===== config.mk =====
export PLATFORM = asap7
export DESIGN_NAME = sisc_ctrl_fsm
export DESIGN_NICKNAME = d
export VERILOG_FILES = /design/src/rtl/sisc_ctrl_fsm.sv
export SDC_FILE = /design/constraint.sdc
export NUM_CORES = 1
export LEC_CHECK = 0
export BUFFER_PORTS_ARGS = -buffer_cell BUFx2_ASAP7_75t_R
export CAP_MARGIN = 20
export CORE_AREA = 0.5 0.5 4.6 4.8
export CORNER = WC
export DETAILED_ROUTE_END_ITERATION = 16
export DIE_AREA = 0 0 5.1 5.3
export GPL_TIMING_DRIVEN = 0
export PLACE_DENSITY = 0.75
export SLEW_MARGIN = 20
export SYNTH_ARGS = -nofsm -noshare
export SYNTH_HDL_FRONTEND = slang
export SYNTH_SLANG_ARGS = --single-unit

===== constraint.sdc =====
# times in ps, capacitances in fF
create_clock -name clk -period 466 [get_ports clk]
set_input_delay 93.2 -clock clk [delete_from_list [all_inputs] [get_ports clk]]
set_output_delay 93.2 -clock clk [all_outputs]
set_load 3 [all_outputs]

===== src/rtl/sisc_ctrl_fsm.sv =====
// SISC multi-cycle control unit.
// Sequences fetch/decode/execute/mem/writeback and drives datapath controls.
module sisc_ctrl_fsm #(
    parameter int OPW     = 4,
    parameter int MMW     = 4,
    parameter int ALUOPW  = 2,
    parameter int MEM_LAT = 1,
    parameter int AM_IMM  = 8
) (
    input  logic              clk,
    input  logic              rst,
    input  logic [OPW-1:0]    opcode,
    input  logic [MMW-1:0]    mm,
    input  logic [MMW-1:0]    stat,
    output logic              pc_write,
    output logic              pc_sel,
    output logic              br_sel,
    output logic              ir_load,
    output logic              rf_we,
    output logic              wb_sel,
    output logic [ALUOPW-1:0] alu_op,
    output logic              stat_en,
    output logic              rd_sel,
    output logic              dm_we,
    output logic              halted,
    output logic [2:0]        state
);

    localparam int CW = $clog2(MEM_LAT) + 1;
    localparam logic [CW-1:0] CNT_MAX = CW'(MEM_LAT - 1);

    localparam logic [OPW-1:0] OP_LOD = OPW'(1);
    localparam logic [OPW-1:0] OP_STR = OPW'(2);
    localparam logic [OPW-1:0] OP_BRA = OPW'(4);
    localparam logic [OPW-1:0] OP_BRR = OPW'(5);
    localparam logic [OPW-1:0] OP_BNE = OPW'(6);
    localparam logic [OPW-1:0] OP_BNR = OPW'(7);
    localparam logic [OPW-1:0] OP_ALU = OPW'(8);
    localparam logic [OPW-1:0] OP_HLT = OPW'(15);
    localparam logic [MMW-1:0] MM_IMM = MMW'(AM_IMM);

    typedef enum logic [2:0] {
        S_START   = 3'd0,
        S_FETCH   = 3'd1,
        S_DECODE  = 3'd2,
        S_EXECUTE = 3'd3,
        S_MEM     = 3'd4,
        S_WB      = 3'd5,
        S_HALT    = 3'd6
    } state_t;

    state_t        state_q, state_d;
    logic [CW-1:0] cnt_q, cnt_d;

    logic is_lod, is_str, is_alu, is_hlt;
    logic is_bra, is_brr, is_bne, is_bnr;
    logic is_ls, is_br, cond, taken, mem_done;

    // Instruction decode and branch condition evaluation
    always_comb begin
        is_lod   = (opcode == OP_LOD);
        is_str   = (opcode == OP_STR);
        is_alu   = (opcode == OP_ALU);
        is_hlt   = (opcode == OP_HLT);
        is_bra   = (opcode == OP_BRA);
        is_brr   = (opcode == OP_BRR);
        is_bne   = (opcode == OP_BNE);
        is_bnr   = (opcode == OP_BNR);
        is_ls    = is_lod | is_str;
        is_br    = is_bra | is_brr | is_bne | is_bnr;
        cond     = |(stat & mm);
        taken    = ((is_bra | is_brr) & cond) | ((is_bne | is_bnr) & ~cond);
        // Non-memory instructions spend exactly one cycle in MEM
        mem_done = ~is_ls | (cnt_q == CNT_MAX);
    end

    // State register and MEM cycle counter
    always_ff @(posedge clk or posedge rst) begin
        if (rst) begin
            state_q <= S_START;
            cnt_q   <= '0;
        end else begin
            state_q <= state_d;
            cnt_q   <= cnt_d;
        end
    end

    // Next-state logic and datapath control outputs
    always_comb begin
        state_d  = state_q;
        cnt_d    = cnt_q;
        pc_write = 1'b0;
        pc_sel   = 1'b0;
        br_sel   = 1'b0;
        ir_load  = 1'b0;
        rf_we    = 1'b0;
        wb_sel   = 1'b0;
        alu_op   = '0;
        stat_en  = 1'b0;
        rd_sel   = 1'b0;
        dm_we    = 1'b0;
        halted   = 1'b0;
        case (state_q)
            S_START: begin
                state_d = S_FETCH;
            end
            S_FETCH: begin
                ir_load  = 1'b1;
                pc_write = 1'b1;
                state_d  = S_DECODE;
            end
            S_DECODE: begin
                if (is_hlt) begin
                    state_d = S_HALT;
                end else if (is_br || !(is_ls || is_alu)) begin
                    state_d = S_FETCH;
                end else begin
                    state_d = S_EXECUTE;
                end
                if (taken) begin
                    pc_write = 1'b1;
                    pc_sel   = 1'b1;
                    br_sel   = is_brr | is_bnr;
                end
            end
            S_EXECUTE: begin
                alu_op[1] = is_ls;
                alu_op[0] = (is_alu & (mm == MM_IMM)) | is_ls;
                stat_en   = is_alu;
                rd_sel    = is_str;
                cnt_d     = '0;
                state_d   = S_MEM;
            end
            S_MEM: begin
                rd_sel = is_str;
                wb_sel = is_lod;
                dm_we  = is_str & mem_done;
                if (mem_done) begin
                    state_d = S_WB;
                end else begin
                    cnt_d = cnt_q + CW'(1);
                end
            end
            S_WB: begin
                rf_we   = is_alu | is_lod;
                wb_sel  = is_lod;
                state_d = S_FETCH;
            end
            S_HALT: begin
                halted = 1'b1;
            end
            default: begin
                state_d = S_START;
            end
        endcase
    end

    assign state = state_q;

endmodule

===== asap7_excerpts/config.mk =====
# From asap7/config.mk (excerpt)
# The design's config.mk overrides what is set with ?=.
export DONT_USE_CELLS          = *x1p*_ASAP7* *xp*_ASAP7*
export DONT_USE_CELLS          += SDF* ICG*
export PLACE_DENSITY ?= 0.60
export MIN_ROUTING_LAYER       ?= M2
export MIN_CLK_ROUTING_LAYER   ?= M4
export MAX_ROUTING_LAYER       ?= M7

===== asap7_excerpts/tech.lef =====
# From asap7/lef/asap7_tech_1x_201209.lef (excerpt)
LAYER M2
  TYPE ROUTING ;
  DIRECTION HORIZONTAL ;
  WIDTH 0.018 ;
  PITCH 0.045 0.036 ;
END M2
LAYER M3
  TYPE ROUTING ;
  DIRECTION VERTICAL ;
  PITCH 0.036 ;
  WIDTH 0.018 ;
END M3
LAYER M4
  TYPE ROUTING ;
  DIRECTION HORIZONTAL ;
  PITCH 0.048 ;
  WIDTH 0.024 ;
END M4
LAYER M5
  TYPE ROUTING ;
  DIRECTION VERTICAL ;
  PITCH 0.048 ;
  WIDTH 0.024 ;
END M5
LAYER M6
  TYPE ROUTING ;
  DIRECTION HORIZONTAL ;
  PITCH 0.064 ;
  WIDTH 0.032 ;
END M6
LAYER M7
  TYPE ROUTING ;
  DIRECTION VERTICAL ;
  PITCH 0.064 ;
  WIDTH 0.032 ;
  TYPE ROUTING ;
  DIRECTION VERTICAL ;
END M7
# From asap7/lef/asap7sc7p5t_28_R_1x_220121a.lef (excerpt)
SITE asap7sc7p5t
  CLASS CORE ;
  SIZE 0.054 BY 0.270 ;
END asap7sc7p5t

===== asap7_excerpts/setRC.tcl =====
# From asap7/setRC.tcl (excerpt)
# Resistance in kohm and capacitance in fF, per um of wire. Final timing uses extracted values instead.
set_layer_rc -layer M2 -resistance 4.62311E-02 -capacitance 1.84542E-01
set_layer_rc -layer M3 -resistance 3.63251E-02 -capacitance 1.53955E-01
set_layer_rc -layer M4 -resistance 2.03083E-02 -capacitance 1.89434E-01
set_layer_rc -layer M5 -resistance 1.93005E-02 -capacitance 1.71593E-01
set_layer_rc -layer M6 -resistance 1.18619E-02 -capacitance 1.76146E-01
set_layer_rc -layer M7 -resistance 1.25311E-02 -capacitance 1.47030E-01
set_wire_rc -signal -resistance 3.23151E-02 -capacitance 1.73323E-01
set_wire_rc -clock -resistance 5.13971E-02 -capacitance 1.44549E-01

===== asap7_excerpts/cells.lib =====
/* An excerpt, not the whole library; the values are those that the flow read. Cells: for some kinds
   of gate, the type with the most total area after synthesis (run 1). It also covers part of the
   worst setup path after synthesis (run 1). Delay tables are given for some arcs of that path, cut
   to the rows and columns near its slews and loads. The other tables are samples, cut to their
   first index points. All files have the units and conditions of the first. Other cells, attributes
   and tables are omitted. */
/* asap7/lib/NLDM/asap7sc7p5t_INVBUF_RVT_SS_nldm_220122.lib.gz */
library (asap7sc7p5t_INVBUF_RVT_SS_nldm_211120) {
  delay_model : table_lookup;
  capacitive_load_unit (1,ff);
  leakage_power_unit : "1pW";
  time_unit : "1ps";
  voltage_unit : "1V";
  nom_temperature : 100;
  nom_voltage : 0.63;
  operating_conditions (PVT_0P63V_100C) {
    process : 1;
    temperature : 100;
    voltage : 0.63;
  }
  lu_table_template (delay_template_7x7_x1) {
    variable_1 : input_net_transition;
    variable_2 : total_output_net_capacitance;
  }
  cell (BUFx2_ASAP7_75t_R) {
    area : 0.0729;
    pin (Y) {
      direction : output;
      function : "A";
      timing () {
        related_pin : "A";
        timing_sense : positive_unate;
        timing_type : combinational;
        cell_rise (delay_template_7x7_x1) {
          index_1 ("20, 40, 80");
          index_2 ("2.88, 5.76");
          values ( \
            "35.1704, 44.8399", \
            "41.9959, 51.6744", \
            "52.3365, 62.1418" \
          );
        }
      }
    }
    pin (A) {
      direction : input;
      capacitance : 0.5065;
      rise_capacitance : 0.5065;
      fall_capacitance : 0.506375;
    }
  }
  cell (INVx1_ASAP7_75t_R) {
    area : 0.04374;
    leakage_power () {
      value : 707.158;
    }
    pin (Y) {
      direction : output;
      function : "!A";
    }
    pin (A) {
      direction : input;
      capacitance : 0.578766;
      rise_capacitance : 0.578766;
      fall_capacitance : 0.578112;
    }
  }
  cell (INVx2_ASAP7_75t_R) {
    area : 0.05832;
    pin (Y) {
      direction : output;
      function : "!A";
      timing () {
        related_pin : "A";
        timing_sense : negative_unate;
        timing_type : combinational;
        cell_rise (delay_template_7x7_x1) {
          index_1 ("40, 80");
          index_2 ("2.88, 5.76, 11.52");
          values ( \
            "26.0429, 36.1645, 54.5015", \
            "34.8508, 49.1032, 69.9361" \
          );
        }
      }
    }
    pin (A) {
      direction : input;
      capacitance : 1.10936;
      rise_capacitance : 1.10936;
      fall_capacitance : 1.10765;
    }
  }
}
/* asap7/lib/NLDM/asap7sc7p5t_SEQ_RVT_SS_nldm_220123.lib */
library (asap7sc7p5t_SEQ_RVT_SS_nldm_220123) {
  lu_table_template (delay_template_7x7) {
    variable_1 : input_net_transition;
    variable_2 : total_output_net_capacitance;
  }
  power_lut_template (passive_power_template_7x1) {
    variable_1 : input_transition_time;
  }
  cell (DFFASRHQNx1_ASAP7_75t_R) {
    area : 0.37908;
    leakage_power () {
      value : 4004.39;
    }
    pin (QN) {
      direction : output;
      function : "IQN";
      timing () {
        related_pin : "CLK";
        timing_sense : non_unate;
        timing_type : rising_edge;
        cell_fall (delay_template_7x7) {
          index_1 ("5, 10");
          index_2 ("1.44, 2.88, 5.76");
          values ( \
            "89.6984, 103.894, 124.444", \
            "91.5516, 105.75, 126.286" \
          );
        }
      }
    }
    pin (CLK) {
      direction : input;
      capacitance : 0.433982;
      rise_capacitance : 0.433982;
      fall_capacitance : 0.433396;
      internal_power () {
        when : "(!D * !RESETN * !SETN * !QN)";
        rise_power (passive_power_template_7x1) {
          index_1 ("5, 10, 20");
          values ( \
            "0.212268, 0.210696, 0.208206" \
          );
        }
      }
    }
    pin (D) {
      direction : input;
      capacitance : 0.527811;
      rise_capacitance : 0.527811;
      fall_capacitance : 0.521693;
    }
    pin (RESETN) {
      direction : input;
      capacitance : 0.704025;
      rise_capacitance : 0.704025;
      fall_capacitance : 0.701066;
    }
    pin (SETN) {
      direction : input;
      capacitance : 1.02641;
      rise_capacitance : 1.02641;
      fall_capacitance : 1.0259;
    }
    ff (IQN,IQNN) {
      clear : "!SETN";
      clocked_on : "CLK";
      next_state : "!D";
      preset : "!RESETN";
    }
  }
}
/* asap7/lib/NLDM/asap7sc7p5t_SIMPLE_RVT_SS_nldm_211120.lib.gz */
library (asap7sc7p5t_SIMPLE_RVT_SS_nldm_211120) {
  lu_table_template (delay_template_7x7_x1) {
    variable_1 : input_net_transition;
    variable_2 : total_output_net_capacitance;
  }
  cell (AND2x2_ASAP7_75t_R) {
    area : 0.08748;
    pin (Y) {
      direction : output;
      function : "(A * B)";
      timing () {
        related_pin : "B";
        timing_sense : positive_unate;
        timing_type : combinational;
        cell_rise (delay_template_7x7_x1) {
          index_1 ("20, 40");
          index_2 ("2.88, 5.76");
          values ( \
            "38.5289, 48.544", \
            "44.7979, 54.791" \
          );
        }
      }
    }
    pin (A) {
      direction : input;
      capacitance : 0.447496;
      rise_capacitance : 0.447496;
      fall_capacitance : 0.437154;
    }
    pin (B) {
      direction : input;
      capacitance : 0.490388;
      rise_capacitance : 0.489888;
      fall_capacitance : 0.490388;
    }
  }
  cell (AND3x1_ASAP7_75t_R) {
    area : 0.08748;
    leakage_power () {
      value : 1507.8;
    }
    pin (Y) {
      direction : output;
      function : "(A * B * C)";
    }
    pin (A) {
      direction : input;
      capacitance : 0.548668;
      rise_capacitance : 0.547046;
      fall_capacitance : 0.548668;
    }
    pin (B) {
      direction : input;
      capacitance : 0.511133;
      rise_capacitance : 0.511133;
      fall_capacitance : 0.501984;
    }
    pin (C) {
      direction : input;
      capacitance : 0.510343;
      rise_capacitance : 0.510343;
      fall_capacitance : 0.499426;
    }
  }
  cell (AND4x1_ASAP7_75t_R) {
    area : 0.10206;
    pin (Y) {
      direction : output;
      function : "(A * B * C * D)";
      timing () {
        related_pin : "A";
        timing_sense : positive_unate;
        timing_type : combinational;
        cell_rise (delay_template_7x7_x1) {
          index_1 ("20, 40, 80");
          index_2 ("0.72, 1.44, 2.88");
          values ( \
            "42.5681, 49.0651, 60.0527", \
            "48.3751, 54.798, 65.6762", \
            "58.105, 64.7437, 75.8849" \
          );
        }
      }
    }
    pin (A) {
      direction : input;
      capacitance : 0.553061;
      rise_capacitance : 0.552403;
      fall_capacitance : 0.553061;
    }
    pin (B) {
      direction : input;
      capacitance : 0.510941;
      rise_capacitance : 0.510941;
      fall_capacitance : 0.502132;
    }
    pin (C) {
      direction : input;
      capacitance : 0.507309;
      rise_capacitance : 0.507309;
      fall_capacitance : 0.496968;
    }
    pin (D) {
      direction : input;
      capacitance : 0.526481;
      rise_capacitance : 0.526481;
      fall_capacitance : 0.514802;
    }
  }
}

# == Word level (Yosys, flattened, before mapping) ==
# Cells that the tools add are included.
# op_classes
add_sub_neg,1
multipliers,0
div,0
order_cmp,0
n_eq_ne,17
n_shift,0
n_mux,19
bitwise_logic,19
reduce_logical,11
# op_table
operator,count
$pmux 3 s6,1
$eq 4x3->1 const B,4
$eq 4x4->1 const B,3
$mux 1,12
$or 1x1->1,10
$eq 3x3->1 const B,3
$eq 3x2->1 const B,2
$mux 3,2
$reduce_or 2->1,3
$and 1x1->1,4
$and 4x4->4,1
$eq 4x1->1 const B,1
$eq 4x2->1 const B,1
$mux 2,2
$ne 2x2->1 const B,2
$not 1->1,4
$pmux 1 s2,2
$reduce_and 2->1,2
$reduce_or 4->1,1
$eq 3x1->1 const B,1
$logic_not 3->1,1
$logic_or 1x1->1,2
$reduce_bool 2->1,1
$add 1x1->1 const B,1
$logic_not 1->1,1
# word_totals
register_bits,4
latch_bits,0
mem_bits_rw,0
mem_bits_ro,0
wordCells,69
memories,0

# == Longest topological paths before layout ==
# Gate-level depths: netlist (run 1).
# logic_depth
word_depth,8
depth_mapped,6
ltp_nobuf,4

# == Worst setup path before layout (run 1) ==
# Ideal clock, no wire load.
# synth_path
path_kind,flip-flop to output port
startpoint,"register state_q[1], in the netlist state[1]"
endpoint,output br_sel
arrival_ps,326.5
t_required_ps,372.8
path_slack_ps,46.3
stages_incl_launch_ff,6
path_buffers,1
cell_sequence,DFFASRHQNx1 INVx2 AND4x1 AND4x1 BUFx2 AND2x2
# synth_between
elab_chain_len,2
# synth_lines
element,line,source
from (decl),52,"state_t state_q, state_d;"
from (signal assigned),83,state_q <= state_d;
$eq 3x2->1,103,case (state_q)
$mux 1,103,
to (decl),17,"output logic br_sel,"
# Every way passes these cells.

# == Worst setup path after layout (run 1) ==
# layout_path
startpoint,"register state_q[2], in the netlist state[2]"
endpoint,output rd_sel
# layout_between
elab_chain_len,3
# layout_lines
element,line,source
$eq 3x3->1 or $eq 3x2->1 (tied branches),103,
$reduce_or 2->1 (no line) *,--,
$mux 1 *,103,
to (decl),23,"output logic rd_sel,"
# Every way passes the cells marked *; elsewhere a longest branch is shown, timed or not.

# == The excerpt's cells in the synthesized netlist (run 1) ==
# synth_cell_usage
cell,count,total_area_um2
DFFASRHQNx1,4,1.516
AND3x1,7,0.612
AND4x1,5,0.510
INVx1,11,0.481
BUFx2,3,0.219
AND2x2,2,0.175
INVx2,2,0.117
types not in the excerpt (16),30,3.266
total,64,6.896

# == Slew, load and delay along the worst setup path after synthesis (run 1) ==
# Ideal clock, no wire load.
# synth_launch
path_kind,flip-flop to output port
launch_clk_at_ps,0.0
# synth_path_arcs
cell,arc,edges,input_transition_ps,fanout,output_load_fF,arc_delay_ps,t_out_ps
DFFASRHQNx1,CLK->QN,rise->fall,0.0,7,4.06,110.5,110.5
INVx2,A->Y,fall->rise,71.2,4,4.38,39.8,150.3
AND4x1,A->Y,rise->rise,48.5,1,0.53,48.7,199.0
AND4x1,D->Y,rise->rise,21.7,1,0.51,44.8,243.8
BUFx2,A->Y,rise->rise,21.3,3,3.98,39.3,283.1
AND2x2,B->Y,rise->rise,34.1,1,3.00,43.4,326.5
# synth_path_end
arrival_ps,326.5
t_required_ps,372.8
path_slack_ps,46.3

==> impl_metrics.env, run 1 <==
export IMPL_synthFlopType="DFFASRHQNx1"
export IMPL_grt_use_total_pct=7.08
export IMPL_skew_ps=2.30
export IMPL_cts_tree="done"
export IMPL_synth_seq_cells=4
export IMPL_row_count=15
export IMPL_synth_xor_area_share_pct=4.86
export IMPL_synth_area_per_cell_um2=0.108
export IMPL_wire_per_inst_um=1.10
export IMPL_clockBufferDepth=2
export IMPL_synth_compound_area_share_pct=17.8
export IMPL_final_core_util_pct=61.6
export IMPL_drv_cap=0
export IMPL_dpl_hpwl_um=118
export IMPL_maxSlewHeadroom_pct=72.6
export IMPL_setup_viol=0
export IMPL_yosys_area_share_simple_pct=36.6
export IMPL_m4_length_um=13
export IMPL_synth_comb_area_leader="simple AND/OR/NAND/NOR gates"
export IMPL_setup_worst_path_start_class="flip-flop"
export IMPL_wl_m2_um=49
export IMPL_synthCells=64
export IMPL_yosysSeqAreaShare_pct=22.0
export IMPL_clk_pin_slew_ps=15
export IMPL_end_kind="output port"
export IMPL_yosys_area_top_type="DFFASRHQNx1"
export IMPL_initial_core_util_pct=42.0
export IMPL_io_buffers=26
export IMPL_synth_common_cells="11 x INVx1, 7 x AND3x1, 5 x AND4x1, 4 x DFFASRHQNx1, 4 x NOR2x1"
export IMPL_post_route_cells_drive_above_1_share_pct=50.5
export IMPL_insertedDiodeCount=0
export IMPL_num_vias=658
export IMPL_slowest_stage="DFFASRHQNx1"
export IMPL_synth_fa_ha_area_share_pct=0
export IMPL_slowest_delay_ps=112
export IMPL_io_pins=29
export IMPL_chipWidth_um=5.10
export IMPL_grt_pass1_wl_um=234
export IMPL_drc=0
export IMPL_worstPathRequired_ps=373
export IMPL_wl_m3_um=69
export IMPL_dp_cells=123
export IMPL_fmax_mhz=2200
export IMPL_layout_min_cycle_time_ps=454
export IMPL_overflow=0
export IMPL_maxSlewViolCount=0
export IMPL_clock_latency_ps=50
export IMPL_routed_wl_um=140
export IMPL_critPathTopFamily="flip-flops"
export IMPL_syn_to_final_growth_pct=46.5
export IMPL_fin_crit_sh_pct=97.4
export IMPL_final_cells=127
export IMPL_h_tree_depth=1
export IMPL_cts_buffers=3
export IMPL_cp_data_arrival_time_ps=361
export IMPL_max_vdd_ir_drop_mv=2.04
export IMPL_hold_viol=0
export IMPL_p_per_area_nw_per_um2=6920
export IMPL_outcome="finished clean"
export IMPL_syn_area_um2=6.90
export IMPL_drtIter0Drc=5
export IMPL_worstMarginPinSlew_ps=87.8
export IMPL_ant_nets=0
export IMPL_synth_largest_type_area_fraction_pct=22.0
export IMPL_hold_slack_ps=53.3
export IMPL_clockRootBuffer="BUFx2"
export IMPL_rsz0062_at_grt="false"
export IMPL_synth_area_top_cells="DFFASRHQNx1 22%, AND3x1 8.9%, AND4x1 7.4%"
export IMPL_nets=113
export IMPL_coreArea_um2=16.4
export IMPL_yosysWarnings=1
export IMPL_yosysMostFrequentCell="INVx1"
export IMPL_crit_fanout=7
export IMPL_grt_max_degree=9
export IMPL_synth_cell_types=23
export IMPL_setup_tns_ps=0
export IMPL_fp_dieH_um=5.30
export IMPL_worstPathCellList="INVx2, OR3x1, INVx1, OA21x2, BUFx2"
export IMPL_ys_async_sr_fraction_pct=100
export IMPL_place_gp_congestion=0.501
export IMPL_cts_sinks=4
export IMPL_viasPerCell=5.18
export IMPL_worstHoldPathType="in2async"
export IMPL_worst_path_buf_inv=3
export IMPL_grt_pass1_vias=626
export IMPL_critPathKind="reg2out"
export IMPL_die_area_um2=27.0
export IMPL_drt_pre_antenna_iters=2
export IMPL_nFillCells=110
export IMPL_p_leak_uw=0.118
## power breakdown
part	internal (uW)	total [uW]	switching, uW
combinational	23.8	46.8	22.8
sequential	11.1	15.1	4.00
clock	5.03	8.08	3.05
## state kept, by name (all words and copies together), names as in the netlist
| name | flops |
|---|---|
| cnt_q | 1 |
| state | 3 |
## path summary, 6_finish.rpt
path,from,endpoint,slack (ps),cells after the start
max,state[2]$_DFFE_PP0P_,rd_sel,12,5
min,rst,state[0]$_DFFE_PP0P_,53,2
max reg2reg,state[2]$_DFFE_PP0P_,cnt_q$_DFFE_PP0P_,139,4
min reg2reg,state[1]$_DFFE_PP0P_,state[1]$_DFFE_PP0P_,146,3
max in group asynchronous,rst,state[1]$_DFFE_PP0P_,397,2
min in group clk,state[1]$_DFFE_PP0P_,state[1]$_DFFE_PP0P_,146,3
## area by class of cell
cell class              instances  area (um2)  share of cell area, %
multi-input cells              40        4.08                   40.4
repair buffers                 28        2.04                   20.2
flip-flops and latches          4        1.52                   15.0
well taps                      30       0.875                   8.66
inverters                      13       0.612                   6.06
plain buffers                   5       0.583                   5.77
clock buffers                   3       0.219                   2.16
tie cells                       4       0.175                   1.73
## cells in the final DEF (no fill, tap or decap), types with 2 or more instances in the layout
master        n
AND2x2        2
AND3x1        7
AND4x1        5
AO21x1        2
AO22x1        2
BUFx2        33
BUFx6f        3
DFFASRHQNx1   4
INVx1        10
INVx2         3
NOR2x1        4
OA211x2       3
OA21x2        2
OR2x2         2
OR3x1         2
OR4x1         2
OR5x1         2
TIEHIx1       4
## timing repair
action	4_1_cts	5_1_grt
gates resized for setup	0	1
hold buffers	0	0
gates cloned	0	0
endpoints found under the setup margin	2	2
setup buffers	1	1
pin swaps	0	1
## metrics by stage
stage	cell area [um2]	setup slack (ps)	power (uW)
2_1_floorplan	7.03	46.3	49.1
3_3_place_gp	9.80	23.7	59.9
3_5_place_dp	9.80	23.3	60.0
4_1_cts	10.1	4.32	69.1
5_1_grt	10.1	0.601	72.6
6_report	10.1	11.9	69.9
## metal layers
metal	GRT usage (%)	share of wire, %	vias up
M2	14.4	35	321
M3	14.0	49	43
M4	3.19	9.3	17
M5	3.16	5.0	0
M7	0	0	-
M1	-	-	277
M6	0	0	0
## logic make-up after synthesis
kind of cell    after synthesis
xor+xnor                      2
buf+inv                      19
simple gates                 27
flops                         4
other cells                   1
compound gates               11
No activity file was read; power rests on OpenSTA's default activity.
==> inputs of run 2 (changes only) <==
--- a/config.mk
+++ b/config.mk
@@ -7,10 +7,10 @@
 export LEC_CHECK = 0
 export BUFFER_PORTS_ARGS = -buffer_cell BUFx2_ASAP7_75t_R
 export CAP_MARGIN = 20
-export CORE_AREA = 0.5 0.5 4.6 4.8
+export CORE_MARGIN = 0.5
+export CORE_UTILIZATION = 40
 export CORNER = WC
 export DETAILED_ROUTE_END_ITERATION = 16
-export DIE_AREA = 0 0 5.1 5.3
 export GPL_TIMING_DRIVEN = 0
 export PLACE_DENSITY = 0.75
 export SLEW_MARGIN = 20
==> constraint.sdc (replaced) <==
# times in ps, capacitances in fF
create_clock -name clk -period 400 [get_ports clk]
set_input_delay 80 -clock clk [delete_from_list [all_inputs] [get_ports clk]]
set_output_delay 80 -clock clk [all_outputs]
set_load 3 [all_outputs]
==> impl_metrics.env, run 2 (same netlist as run 1, synthesis figures left out) <==
export IMPL_post_route_cells_drive_above_1_share_pct=56.1
export IMPL_wire_per_inst_um=1.07
export IMPL_cts_tree="done"
export IMPL_skew_ps=2.34
export IMPL_ctsHoldBuffers=0
export IMPL_drt_pre_antenna_iters=2
export IMPL_die_area_um2=26.5
export IMPL_ff2ff_setup_slack_ps=73
export IMPL_fmax_mhz=2390
export IMPL_critPathKind="reg2out"
export IMPL_end_kind="output port"
export IMPL_dp_worst_setup_slack_ps=-16.4
export IMPL_cp_data_arrival_time_ps=339
export IMPL_power_uw=98.1
export IMPL_cts_sinks=4
export IMPL_maxSlewHeadroom_pct=72.1
export IMPL_fp_dieH_um=5.15
export IMPL_setup_viol=9
export IMPL_grt_m4_usage_pct=3.49
export IMPL_final_core_util_pct=68.8
export IMPL_final_cells=137
export IMPL_max_vdd_ir_drop_mv=3.19
export IMPL_initial_core_util_pct=41.5
export IMPL_final_common_cell="BUFx2"
export IMPL_clockBufferDepth=2
export IMPL_timing_final_ws_setup_ps=-19.2
export IMPL_worstPathRequired_ps=320
export IMPL_setup_worst_path_start_class="flip-flop"
export IMPL_ant_nets=0
export IMPL_gr_usage_m2_pct=16.0
export IMPL_worstMarginPinSlew_ps=89.3
export IMPL_io_buffers=26
export IMPL_clock_latency_ps=50
export IMPL_crit_fanout=4
export IMPL_critical_path_startpoint="state[1]$_DFFE_PP0P_"
export IMPL_place_gp_congestion=0.499
export IMPL_p_comb_share_pct=73.5
export IMPL_p_leak_uw=0.160
export IMPL_p_int_uw=59.3
export IMPL_hold_viol=0
export IMPL_r2r_start="state[1]$_DFFE_PP0P_"
export IMPL_rsz0062_at_grt="true"
export IMPL_switching_share_pct=39.3
export IMPL_syn_to_final_growth_pct=65.8
export IMPL_outcome="complete, but fails checks"
export IMPL_fin_crit_sh_pct=105
export IMPL_drv_cap=0
export IMPL_power_frac_seq_pct=17.0
export IMPL_dpl_hpwl_um=113
export IMPL_insertedDiodeCount=0
export IMPL_largest_reg_flops=3
export IMPL_violations="negative setup slack"
export IMPL_power_switching_uw=38.6
export IMPL_cts_buffers=3
export IMPL_h_tree_depth=1
export IMPL_row_count=15
export IMPL_maxSlewViolCount=0
export IMPL_coreArea_um2=16.6
export IMPL_top_usage_layer="M2"
export IMPL_clockRootBuffer="BUFx2"
export IMPL_grt_use_total_pct=7.13
export IMPL_clk_pin_slew_ps=15
export IMPL_chipWidth_um=5.15
export IMPL_viasPerCell=5.28
export IMPL_grt_max_degree=9
export IMPL_dp_cells=123
export IMPL_drtIter0Drc=22
export IMPL_final_cell_mix="27 x BUFx2, 11 x BUFx3, 10 x INVx1"
export IMPL_drc=0
export IMPL_routed_wl_um=147
export IMPL_worstHoldPathType="in2async"
export IMPL_overflow=0
export IMPL_grt_pass1_vias=700
export IMPL_grt_pass1_wl_um=258
export IMPL_m3_usage_pct=13.8
export IMPL_clockPowerShare_pct=9.5
export IMPL_layout_min_cycle_time_ps=419
export IMPL_nets=123
export IMPL_num_vias=724
export IMPL_io_pins=29
export IMPL_p_per_area_nw_per_um2=8580
run 2: cell types whose count changed in the layout (fill, tap and decap cells not counted), sizes merged:
cell  delta
BUF     +10
run 2: worst paths after layout:
kind                                        end  cells past startpoint
setup / recovery                       pc_write                      5
hold / removal                cnt_q$_DFFE_PP0P_                      2
setup reg to reg              cnt_q$_DFFE_PP0P_                      5
hold reg to reg            state[2]$_DFFE_PP0P_                      2
max in group asynchronous  state[1]$_DFFE_PP0P_                      2
min in group clk           state[2]$_DFFE_PP0P_                      2
run 2: power groups by stage:
stage	Clock (uW)	Sequential, uW	Combinational, uW
after floorplan	0	17.9	39.4
after global placement	0	19.0	50.7
after detailed placement	0	18.9	51.1
after CTS	9.39	16.8	66.5
after global routing	9.85	17.1	74.8
final	9.32	16.7	72.0
run 2: timing repair:
action                     in CTS  in global routing
resized for setup              18                  2
pin swaps                       5                  4
hold endpoints to repair        0                  0
setup buffers                   7                  5
gates cloned                    0                  0
setup endpoints to repair      11                 11
run 2: area by class of cell:
cell class | instances | area [um2]
fill | 103 | 5.19
multi-input combinational | 40 | 4.16
timing repair buffer | 38 | 3.30
sequential | 4 | 1.52
tap | 30 | 0.875
inverter | 13 | 0.612
buffer | 5 | 0.583
clock buffer | 3 | 0.219
tie | 4 | 0.175
run 2: stage by stage:
| step | cell area (um2) | hold slack [ps] | TNS [ps] |
|---|---|---|---|
| 2_1_floorplan | 7.10 | 64.6 | -0.0279 |
| 3_3_place_gp | 9.87 | 93.0 | -48.0 |
| 3_5_place_dp | 9.87 | 93.5 | -45.3 |
| 4_1_cts | 11.0 | 40.9 | -93.3 |
| 5_1_grt | 11.4 | 41.8 | -198 |
| 6_report | 11.4 | 40.9 | -110 |
run 2: critical path, stage by stage (launching register included):
cell	delay, ps
DFFASRHQNx1	99
INVx2	25
AND4x1	47
AND4x2	58
OR2x2	35
BUFx6f	25
run 2: metal layers:
layer / part of all wire (%) / routed length, um / vias up
M4: 8.2 / 12 / 13
M1: - / - / 297
M7: 0 / 0 / -
M3: 49 / 72 / 51
M5: 4.1 / 6 / 0
M2: 37 / 55 / 363
M6: 0 / 0 / 0
==> inputs of run 3 (changes only) <==
==> config.mk (replaced) <==
export PLATFORM = asap7
export DESIGN_NAME = sisc_ctrl_fsm
export DESIGN_NICKNAME = d
export VERILOG_FILES = /design/src/rtl/sisc_ctrl_fsm.sv
export SDC_FILE = /design/constraint.sdc
export NUM_CORES = 1
export LEC_CHECK = 0
export CAP_MARGIN = 20
export CORE_AREA = 0.5 0.5 4.6 4.8
export CORNER = WC
export DETAILED_ROUTE_END_ITERATION = 16
export DIE_AREA = 0 0 5.1 5.3
export DONT_BUFFER_PORTS = 1
export GPL_TIMING_DRIVEN = 0
export SLEW_MARGIN = 20
export SYNTH_ARGS = -nofsm -noshare
export SYNTH_HDL_FRONTEND = slang
export SYNTH_SLANG_ARGS = --single-unit
==> impl_metrics.env, run 3 (same netlist as run 1, synthesis figures left out) <==
export IMPL_outcome="complete, but fails checks"
export IMPL_violations="negative setup slack"
export IMPL_fin_crit_sh_pct=110
export IMPL_ctsHoldBuffers=0
export IMPL_drc=0
export IMPL_max_vdd_ir_drop_mv=2.18
export IMPL_m4_length_um=14
export IMPL_routed_wl_um=132
export IMPL_setup_viol=6
export IMPL_wl_m3_um=56
export IMPL_drt_pre_antenna_iters=2
export IMPL_rsz0062_at_grt="true"
export IMPL_grt_use_total_pct=6.69
export IMPL_die_area_um2=27.0
export IMPL_final_cell_mix="10 x INVx1, 8 x BUFx2, 7 x AND3x1"
export IMPL_maxSlewViolCount=0
export IMPL_io_pins=29
export IMPL_h_tree_depth=1
export IMPL_num_vias=573
export IMPL_grt_max_degree=9
export IMPL_p_per_area_nw_per_um2=8740
export IMPL_dpl_hpwl_um=110
export IMPL_ant_nets=0
export IMPL_slowest_stage="DFFASRHQNx1"
export IMPL_viasPerCell=5.56
export IMPL_worstPathRequired_ps=320
export IMPL_drv_cap=0
export IMPL_drtIter0Drc=8
export IMPL_worstMarginPinSlew_ps=77.0
export IMPL_wl_m2_um=52
export IMPL_power_uw=73.8
export IMPL_clock_latency_ps=50
export IMPL_dp_worst_setup_slack_ps=-23.2
export IMPL_skew_ps=2.43
export IMPL_wire_per_inst_um=1.28
export IMPL_largest_reg_flops=3
export IMPL_final_common_cell="INVx1"
export IMPL_place_gp_congestion=0.496
export IMPL_critPathKind="reg2out"
export IMPL_clockBufferDepth=2
export IMPL_post_route_cells_drive_above_1_share_pct=35.6
export IMPL_worstPathCellList="INVx2, AND4x1, AND4x1, BUFx3, OR2x2"
export IMPL_row_count=15
export IMPL_io_buffers=0
export IMPL_insertedDiodeCount=0
export IMPL_hold_viol=0
export IMPL_clockRootBuffer="BUFx2"
export IMPL_fmax_mhz=2270
export IMPL_chipWidth_um=5.10
export IMPL_hold_slack_ps=13.1
export IMPL_setup_worst_path_start_class="flip-flop"
export IMPL_worstHoldPathType="in2async"
export IMPL_ff2ff_setup_slack_ps=70
export IMPL_slowest_delay_ps=100
export IMPL_cp_data_arrival_time_ps=361
export IMPL_coreArea_um2=16.4
export IMPL_cts_tree="done"
export IMPL_nets=89
export IMPL_clk_pin_slew_ps=15
export IMPL_final_cells=103
export IMPL_end_kind="output port"
export IMPL_timing_final_ws_setup_ps=-41.3
export IMPL_layout_min_cycle_time_ps=441
export IMPL_grt_pass1_wl_um=221
export IMPL_grt_pass1_vias=565
export IMPL_cts_buffers=3
export IMPL_cts_sinks=4
export IMPL_dp_cells=97
export IMPL_setup_tns_ps=-105
export IMPL_initial_core_util_pct=42.0
export IMPL_p_leak_uw=0.0867
export IMPL_fp_dieH_um=5.30
export IMPL_syn_to_final_growth_pct=22.4
export IMPL_maxSlewHeadroom_pct=75.9
export IMPL_overflow=0
export IMPL_crit_fanout=4
export IMPL_path_common_cell="AND4x1"
-- run 3: changes by cell type in the layout (fill, tap and decap cells not counted), sizes merged --
cell,previous run,this run
BUF,46,12
-- run 3: what timing repair did --
action,4_1_cts,5_1_grt
gates resized for setup,1,1
endpoints found under the setup margin,11,9
setup buffers,2,1
pin swaps,3,4
endpoints found under the hold margin,0,0
-- run 3: report_power, final --
group          total (uW)  switching [uW]  internal (uW)
sequential           16.5            3.57           12.9
clock                9.37            3.51           5.86
combinational        47.9            25.8           22.1
-- run 3: critical path: cells and delay by family (launching register included) --
| kind | cells | cell delay [ps] |
|---|---|---|
| buf+inv | 2 | 73 |
| flops | 1 | 100 |
| simple gates | 3 | 138 |
-- run 3: area by class of cell --
class                           instances  area [um2]
Tap cell                               30       0.875
Inverter                               13       0.612
Clock buffer                            3       0.219
Tie cell                                4       0.175
Sequential cell                         4        1.52
Timing Repair Buffer                    3       0.219
Multi-Input combinational cell         40        4.16
Buffer                                  6       0.671
Fill cell                             103        7.96
-- run 3: worst paths after layout --
kind                       cells after the start                 start                    to
setup / recovery                               5  state[1]$_DFFE_PP0P_              pc_write
min in group clk                               3             opcode[2]  state[2]$_DFFE_PP0P_
setup reg to reg                               4  state[0]$_DFFE_PP0P_     cnt_q$_DFFE_PP0P_
hold / removal                                 1                   rst  state[2]$_DFFE_PP0P_
max in group asynchronous                      1                   rst  state[0]$_DFFE_PP0P_
hold reg to reg                                1  state[0]$_DFFE_PP0P_  state[2]$_DFFE_PP0P_
-- run 3: stage by stage --
step | area (um2) | util, %
floorplan | 7.10 | -
global placement | 7.98 | 48.6
detailed placement | 7.98 | 48.6
CTS | 8.35 | 50.9
global route | 8.44 | 51.5
finish | 8.44 | 51.5
-- run 3: layer usage --
layer  part of all wire (%)  track usage, %  vias to the layer above
M1                        -               -                      229
M5                      6.8            4.16                        0
M3                       42            12.0                       46
M6                        0               0                        0
M7                        0               0                        -
M4                       11            1.95                       14
M2                       39            15.1                      284
